==> src/rtl/stack_cmd_driver.sv <==
`default_nettype none
// stack_cmd_driver: turns clear/push/pop/peek requests into single commands for a flagless LIFO stack.
// Build option STKDRV_OVERWRITE_EN: a push at full is legal (stack wraps, occupancy holds at DEPTH).
module stack_cmd_driver #(
  parameter int DEPTH     = 5,
  parameter int DATA_W    = 4,
  parameter int IDX_W     = 3,
  parameter int RDATA_LAT = 1
) (
  input  logic              CLK,
  input  logic              RESET,
  input  logic              REQ_VALID,
  output logic              REQ_READY,
  input  logic [1:0]        REQ_OP,
  input  logic [IDX_W-1:0]  REQ_INDEX,
  input  logic [DATA_W-1:0] REQ_DATA,
  output logic              RSP_VALID,
  input  logic              RSP_READY,
  output logic [DATA_W-1:0] RSP_DATA,
  output logic              RSP_ERR,
  output logic              STK_RESET,
  output logic [1:0]        STK_COMMAND,
  output logic [IDX_W-1:0]  STK_INDEX,
  output logic [DATA_W-1:0] STK_WDATA,
  input  logic [DATA_W-1:0] STK_RDATA
);

  localparam int CNT_W = $clog2(DEPTH + 1);
  localparam int LAT_W = (RDATA_LAT > 1) ? $clog2(RDATA_LAT) : 1;
  localparam int CMP_W = (IDX_W > CNT_W) ? IDX_W : CNT_W;

  localparam logic [1:0] OP_CLEAR = 2'b00;
  localparam logic [1:0] OP_PUSH  = 2'b01;
  localparam logic [1:0] OP_POP   = 2'b10;
  localparam logic [1:0] OP_PEEK  = 2'b11;

  localparam logic [CNT_W-1:0] CNT_MAX  = CNT_W'(DEPTH);
  localparam logic [LAT_W-1:0] LAT_LAST = LAT_W'(RDATA_LAT - 1);

  typedef enum logic [1:0] {
    S_IDLE  = 2'd0,
    S_ISSUE = 2'd1,
    S_WAIT  = 2'd2,
    S_RESP  = 2'd3
  } state_t;

  state_t            state;
  state_t            state_nxt;
  logic [1:0]        op_q;
  logic [IDX_W-1:0]  idx_q;
  logic [DATA_W-1:0] data_q;
  logic [CNT_W-1:0]  count;
  logic [LAT_W-1:0]  lat_cnt;
  logic [DATA_W-1:0] rsp_data_q;
  logic              rsp_err_q;
  logic              illegal;
  logic              lat_done;
  logic              issue_clear;
  logic              full;
  logic              empty;
  logic              peek_oob;

  assign full     = (count == CNT_MAX);
  assign empty    = (count == '0);
  assign peek_oob = (CMP_W'(REQ_INDEX) >= CMP_W'(count));
  assign lat_done = (lat_cnt == LAT_LAST);

  // Legality is judged against the occupancy seen at the accept edge.
  always_comb begin
    illegal = 1'b0;
    case (REQ_OP)
      OP_PUSH: begin
`ifdef STKDRV_OVERWRITE_EN
        illegal = 1'b0;
`else
        illegal = full;
`endif
      end
      OP_POP:  illegal = empty;
      OP_PEEK: illegal = peek_oob;
      default: illegal = 1'b0;
    endcase
  end

  always_ff @(posedge CLK or negedge RESET) begin
    if (!RESET) begin
      state <= S_IDLE;
    end else begin
      state <= state_nxt;
    end
  end

  always_comb begin
    state_nxt   = state;
    REQ_READY   = 1'b0;
    RSP_VALID   = 1'b0;
    STK_COMMAND = 2'b00;
    STK_INDEX   = '0;
    STK_WDATA   = '0;
    issue_clear = 1'b0;
    case (state)
      S_IDLE: begin
        REQ_READY = RESET;
        if (REQ_VALID) begin
          state_nxt = illegal ? S_RESP : S_ISSUE;
        end
      end
      S_ISSUE: begin
        case (op_q)
          OP_CLEAR: begin
            issue_clear = 1'b1;
            state_nxt   = S_RESP;
          end
          OP_PUSH: begin
            STK_COMMAND = OP_PUSH;
            STK_WDATA   = data_q;
            state_nxt   = S_RESP;
          end
          OP_POP: begin
            STK_COMMAND = OP_POP;
            state_nxt   = S_WAIT;
          end
          default: begin
            STK_COMMAND = OP_PEEK;
            STK_INDEX   = idx_q;
            state_nxt   = S_WAIT;
          end
        endcase
      end
      S_WAIT: begin
        if (lat_done) begin
          state_nxt = S_RESP;
        end
      end
      default: begin
        RSP_VALID = 1'b1;
        if (RSP_READY) begin
          state_nxt = S_IDLE;
        end
      end
    endcase
  end

  // The stack is cleared along with the driver and on an issued clear.
  assign STK_RESET = ~RESET | issue_clear;
  assign RSP_DATA  = rsp_data_q;
  assign RSP_ERR   = rsp_err_q;

  always_ff @(posedge CLK or negedge RESET) begin
    if (!RESET) begin
      op_q       <= OP_CLEAR;
      idx_q      <= '0;
      data_q     <= '0;
      count      <= '0;
      lat_cnt    <= '0;
      rsp_data_q <= '0;
      rsp_err_q  <= 1'b0;
    end else begin
      case (state)
        S_IDLE: begin
          if (REQ_VALID) begin
            op_q       <= REQ_OP;
            idx_q      <= REQ_INDEX;
            data_q     <= REQ_DATA;
            rsp_data_q <= '0;
            rsp_err_q  <= illegal;
          end
        end
        S_ISSUE: begin
          lat_cnt <= '0;
          case (op_q)
            OP_CLEAR: count <= '0;
            OP_PUSH: begin
              if (!full) begin
                count <= count + 1'b1;
              end
            end
            OP_POP:  count <= count - 1'b1;
            default: count <= count;
          endcase
        end
        S_WAIT: begin
          lat_cnt <= lat_cnt + 1'b1;
          if (lat_done) begin
            rsp_data_q <= STK_RDATA;
          end
        end
        default: begin
        end
      endcase
    end
  end

endmodule
`default_nettype wire

==> config.mk <==
export PLATFORM = ihp-sg13g2
export DESIGN_NAME = stack_cmd_driver
export DESIGN_NICKNAME = d
export VERILOG_FILES = /design/src/rtl/stack_cmd_driver.sv
export SDC_FILE = /design/constraint.sdc
export NUM_CORES = 1
export LEC_CHECK = 0
export BUFFER_PORTS_ARGS = -buffer_cell sg13g2_buf_2
export CORE_UTILIZATION = 44
export CTS_CLUSTER_DIAMETER = 30
export DETAILED_ROUTE_END_ITERATION = 10
export HOLD_SLACK_MARGIN = 0.12
export PLACE_DENSITY = 0.74
export SYNTH_ARGS = -nofsm -noshare
export SYNTH_HDL_FRONTEND = slang
export SYNTH_SLANG_ARGS = --single-unit
==> constraint.sdc <==
create_clock -name CLK -period 1.17 [get_ports CLK]
set_input_delay 0.0585 -clock CLK [delete_from_list [all_inputs] [get_ports CLK]]
set_output_delay 0.0585 -clock CLK [all_outputs]
set_load 0.005 [all_outputs]
==> impl_metrics.ini, run 1 <==
[timing]
tightest_slew_ns = 0.220
drv_fanout = 0
finalHoldViolCount = 0
max_freq_mhz = 943
finClkSkew_ns = 0.00244
fin_setup_tns_ns = 0
period_needed_ns = 1.06
drv_slew = 0
whs_ns = 0.152
fin_crit_sh = 0.907
finalSetupViolCount = 0
rsz0062_at_grt = false
slew_headroom = 0.912

[hold_path]
hold_path_depth = 5
holdCritPathClass = input port to register
hold_start = REQ_VALID

[logic_synthesis]
yosys_most_used_dff = dfrbpq_1
syn-mean-instance-area_sq_um = 16.9
synth_area_sq_um = 2010
yosysSeqAreaShare = 0.488
synth_cell_types = 25
synth_top_area_cell = dfrbpq_1
synth_top_area_frac = 0.488
yosys_warnings = 1
ys_ff_latch = 20
synth_nets = 136
synth.area.top_cells = dfrbpq_1, mux2_1, and2_1, a22oi_1, nor2_1
synthCells = 119

[drt]
vias_per_cell = 5.97
drtIter0Drc = 35
antenna_left = 0
dr_total_vias = 1027
wirelength_mm = 3.94
post_drt_wl_per_cell_um = 22.9
firstDrtPassIters = 4
remaining_drc_errors = 0

[global_route]
grt_first_pass_wirelength_mm = 6.21
grt_pass1_vias = 1060
grt_max_degree = 9
overflow = 0
grt.total_usage = 0.0540
antenna_found_initial = 0

[worst_setup_path]
cp_max_fo = 8
crit_arrival_ns = 1.00
worst-r2r-cell-count = 4
critPathLaunch = op_q[0]$_DFFE_PN0P_
endpoint_kind = output port
reg2reg_from = state[1]$_DFFE_PN0P_
crit_type = register to output port
required_ns = 1.11
start_kind = register

[layout]
num-nets-final = 191
layout.cells.most_common = buf_2
antenna_cells = 0
final_cell_area_sq_um = 2540
final_util = 0.589
final_cell_mix = buf_2, dfrbpq_1, dlygate4sd3_1
area_delta_synth_final_pct = 26.8
drive_gt1_frac = 0.244

[clock_network]
htreeDepth = 2
clk_pin_slew_ns = 0.06
root_buffer = buf_2
clk_path_buf_depth = 2
cts_buffers = 5
cts_tree = done
numClockSinks = 20
clock_latency_ns = 0.19

[place]
hpwl_mm = 3.08
gp_congestion = 0.512
port_buffers = 33
place_area_sq_um = 2270

[die]
dieArea_sq_um = 10500
die_x_um = 103
n_tap_cell = 0
num_rows = 17
fp.dieH_um = 103
io_pins = 34
start_util = 0.465
core-area_sq_um = 4320

[pwr]
p_per_area_nw_per_um2 = 1060
ir_drop_v = 0.00520
p_leak_nw = 128
power_mw = 2.69

[flow_run]
cap_violations = 0

[status]
status = completed
## area by class of cell
type                            count  area, sq um
Multi-Input combinational cell     88          913
Timing Repair Buffer               53          573
Inverter                            6         32.7
Clock buffer                        5         45.4
Fill cell                         228         1770
Sequential cell                    20          980
## synth_stat cells (3+ instances only)
cell type / number
a21o_1: 6
a22oi_1: 10
and2_1: 13
dfrbpq_1: 20
inv_1: 6
mux2_1: 8
nand2_1: 5
nand2b_1: 3
nor2_1: 12
nor2b_1: 9
o21ai_1: 8
## timing repair
item | 4_1_cts | 5_1_grt
resized for setup | 0 | 1
hold buffers | 13 | 1
endpoints found under the hold margin | 13 | 1
endpoints found under the setup margin | 0 | 1
setup buffers | 0 | 0
## cells by family (layout without fill, tap and decap cells)
kind of cell,after synthesis,after routing,synth area share
multiplexers,8,8,0.0723
flip-flops,20,20,0.488
AO/OA/AOI/OAI,28,28,0.152
AND/OR/NAND/NOR,51,51,0.222
XOR/XNOR,1,1,0.00723
buffers and inverters,11,64,0.0588
## registers in the layout, summed over array words and instances (netlist names)
signal and flops:
count 3, RSP_DATA 4, lat_cnt 1, RSP_ERR 1
idx_q 3, data_q 4, op_q 2, state 2
## final timing paths
check | endpoint | slack, ns
min in group asynchronous | RSP_DATA[3]$_DFFE_PN0P_ | 0.48
max in group asynchronous | data_q[2]$_DFFE_PN0P_ | 0.40
worst max register to register | op_q[1]$_DFFE_PN0P_ | 0.21
worst min-delay path | state[0]$_DFFE_PN0P_ | 0.15
worst max-delay path | STK_WDATA[3] | 0.11
worst min register to register | RSP_ERR$_DFFE_PN0P_ | 0.31
## where the power goes
part	switching (mW)	total, mW	internal, mW
logic	0.410	0.899	0.489
clock network	0.139	0.224	0.0851
registers	0.195	1.57	1.37
## worst max-delay path, cell delays in order (launching register included)
cell and delay (ns):
dfrbpq_1 0.27, nor2b_1 0.20, and2_1 0.17, and2_1 0.11, buf_2 0.07
## metrics by stage
| step | cells | worst slack, ns |
|---|---|---|
| floorplan | 119 | 0.357 |
| global placement | 153 | 0.267 |
| detailed placement | 153 | 0.204 |
| CTS | 171 | 0.0970 |
| global route | 172 | 0.0169 |
| finish | 172 | 0.109 |
## layer usage
metal	track usage	vias up	routed length [um]
Metal5	0	-	0
Metal4	0	0	61
Metal3	0.0874	15	1820
Metal2	0.135	480	2060
Metal1	-	532	-
Note: power is estimated with default switching activity, not from simulation.
==> run 2: changes to the inputs <==
--- a/config.mk
+++ b/config.mk
@@ -5,6 +5,7 @@
 export SDC_FILE = /design/constraint.sdc
 export NUM_CORES = 1
 export LEC_CHECK = 0
+export ABC_AREA = 1
 export BUFFER_PORTS_ARGS = -buffer_cell sg13g2_buf_2
 export CORE_UTILIZATION = 44
 export CTS_CLUSTER_DIAMETER = 30
==> run 2 against run 1 <==
Against the previous run:
- maximum frequency is 1.3% higher
- die area is 0.90% lower
- clock power hardly changed
- final area is 1.9% higher
- utilization is 1.5 points higher
- wire length is 4.8% higher
- non-clock buffer count stayed put
- worst hold slack better by 0.0032 ns
- combinational power is 0.6% lower
- critical path depth stayed put
- critical endpoint is now STK_WDATA[2]
- largest cell class unchanged
==> impl_metrics.ini, run 2 <==
[status]
status = completed

[layout]
num-nets-final = 213
area_delta_synth_final_pct = 30.9
drive_gt1_frac = 0.263
antenna_cells = 0
stdcell_count = 194
final_cell_mix = buf_2, nand2_1, dfrbpq_1
num-fill-cells = 247
final_cell_area_sq_um = 2590
layout.cells.most_common = buf_2

[die]
dieArea_sq_um = 10400
num_rows = 17
io_pins = 34
core-area_sq_um = 4290
fp.dieH_um = 102
die_x_um = 102
start_util = 0.462
n_tap_cell = 0

[worst_setup_path]
cp_max_fo = 8
worst-r2r-cell-count = 7
required_ns = 1.11
start_kind = register
path_cells = inv_1 -> nand2_1 -> nor3_1 -> buf_2
endpoint_kind = output port
critPathSlowestCell = dfrbpq_1
rrSetupSlack_ns = 0.22
crit_arrival_ns = 0.99
reg2reg_from = state[1]$_DFFE_PN0P_
cpPeakStageDelay_ns = 0.25
crit_type = register to output port
timing.rr.end = state[1]$_DFFE_PN0P_

[clock_network]
root_buffer = buf_2
cts_buffers = 5
clk_pin_slew_ns = 0.06
clk_path_buf_depth = 2
cts_tree = done
htreeDepth = 2
clock_latency_ns = 0.20
numClockSinks = 20

[timing]
fin_setup_tns_ns = 0
max_freq_mhz = 955
tightest_slew_ns = 0.227
whs_ns = 0.155
rsz0062_at_grt = false
finClkSkew_ns = 0.00919
drv_fanout = 0
period_needed_ns = 1.05
drv_slew = 0
finalHoldViolCount = 0
slew_headroom = 0.910
finalSetupViolCount = 0
fin_crit_sh = 0.895

[hold_path]
hold_path_depth = 4
holdCritPathClass = input port to register
hold_end = RSP_ERR$_DFFE_PN0P_
hold_start = REQ_VALID

[drt]
vias_per_cell = 5.41
firstDrtPassIters = 4
post_drt_wl_per_cell_um = 21.3
antenna_left = 0
wl_metal4_um = 147
drtIter0Drc = 96
remaining_drc_errors = 0
dr_total_vias = 1049
wirelength_mm = 4.13
wl_metal2_mm = 2.11
wl_metal3_mm = 1.87

[logic_synthesis]
synth_top_area_cell = dfrbpq_1
synth_area_sq_um = 1980
synthCells = 137
yosysSeqAreaShare = 0.495
synth_cell_types = 19
syn-mean-instance-area_sq_um = 14.4
synth_top_area_frac = 0.495
ys_ff_latch = 20
synth.area.top_cells = dfrbpq_1, nand2_1, a21oi_1, inv_1, nor2_1
yosys_warnings = 1
synth_nets = 154
yosys_most_used_dff = dfrbpq_1
synth.most_common_cell = nand2_1
synthTopCellsByCount = nand2_1, dfrbpq_1, inv_1, nor2_1, a21oi_1

[pwr]
p_per_area_nw_per_um2 = 1000
p_sw_mw = 0.786
internal_power_mw = 1.82
p_comb_frac = 0.343
seqPwrFrac = 0.569
ir_drop_v = 0.00570
clkPwrFrac = 0.087
p_leak_nw = 121
p_sw_frac = 0.302
power_mw = 2.60

[global_route]
grt_first_pass_wirelength_mm = 6.64
antenna_found_initial = 0
overflow = 0
grt_max_degree = 9
grt_pass1_vias = 1101
grt.total_usage = 0.0593

[place]
place_area_sq_um = 2300
dp.cells = 174
gp_congestion = 0.516
hpwl_mm = 3.12
port_buffers = 33

[flow_run]
cap_violations = 0
run 2: cell types whose count changed in the layout (fill, tap and decap cells not counted), sizes merged, moves of 7 or more:
| cell | before | now |
|---|---|---|
| nor2 | 12 | 19 |
| and2 | 13 | 1 |
| a21oi | 2 | 12 |
| inv | 6 | 22 |
| a22oi | 10 | 0 |
| nand2 | 6 | 27 |
| nor2b | 10 | 3 |
run 2: worst max-delay path, delay by kind of cell, from the launching register on:
family | cells | cell delay (ns)
buf+inv | 2 | 0.21
flops | 1 | 0.25
simple gates | 2 | 0.33
run 2: area by class of cell:
cell class / instances / area, sq um / share of cell area
multi-input combinational: 94 / 856 / 0.331
inverter: 22 / 129 / 0.0497
timing repair buffer: 53 / 581 / 0.224
clock buffer: 5 / 45.4 / 0.0175
sequential: 20 / 980 / 0.378
run 2: kinds of logic (layout without fill, tap and decap cells):
family	after synthesis	count (layout)	synth area share
AND/OR/NAND/NOR	70	70	0.304
buffers and inverters	23	80	0.0724
AO/OA/AOI/OAI	20	20	0.0917
flip-flops	20	20	0.495
multiplexers	4	4	0.0367
run 2: stage by stage:
stage / setup slack, ns / utilization
after CTS: 0.127 / 0.604
final: 0.123 / 0.604
after global placement: 0.283 / 0.537
after floorplan: 0.377 / -
after global routing: 0.00642 / 0.604
after detailed placement: 0.264 / 0.537
run 2: layer usage:
layer	GRT usage	vias to the layer above	share of wire
Metal5	0	-	0
Metal3	0.0956	22	0.45
Metal4	0	0	0.036
Metal2	0.149	463	0.51
Metal1	-	564	-
run 2: worst max-delay path by stage:
stage / endpoint / cells after the start / start / slack (ns)
after floorplan: count[2]$_DFFE_PN0P_ / 9 / state[0]$_DFFE_PN0P_ / 0.38
after global placement: idx_q[2]$_DFFE_PN0P_ / 4 / state[1]$_DFFE_PN0P_ / 0.28
after detailed placement: count[2]$_DFFE_PN0P_ / 8 / state[0]$_DFFE_PN0P_ / 0.26
after CTS: STK_INDEX[2] / 6 / state[0]$_DFFE_PN0P_ / 0.13
after global routing: STK_WDATA[2] / 4 / op_q[1]$_DFFE_PN0P_ / 0.006
final: STK_WDATA[2] / 4 / op_q[1]$_DFFE_PN0P_ / 0.12
run 2: power by group through the flow:
stage                     registers (mW)  clock network (mW)  logic [mW]
after floorplan                     1.47                   0       0.591
after CTS                           1.49               0.234       0.893
final                               1.48               0.227       0.894
after global routing                1.51               0.262        1.01
after detailed placement            1.50                   0       0.849
after global placement              1.49                   0       0.817
run 2: repair_timing:
action,in CTS,in global routing
hold buffers,15,0
setup buffers,0,0
endpoints found under the hold margin,15,0
gates resized for setup,0,0
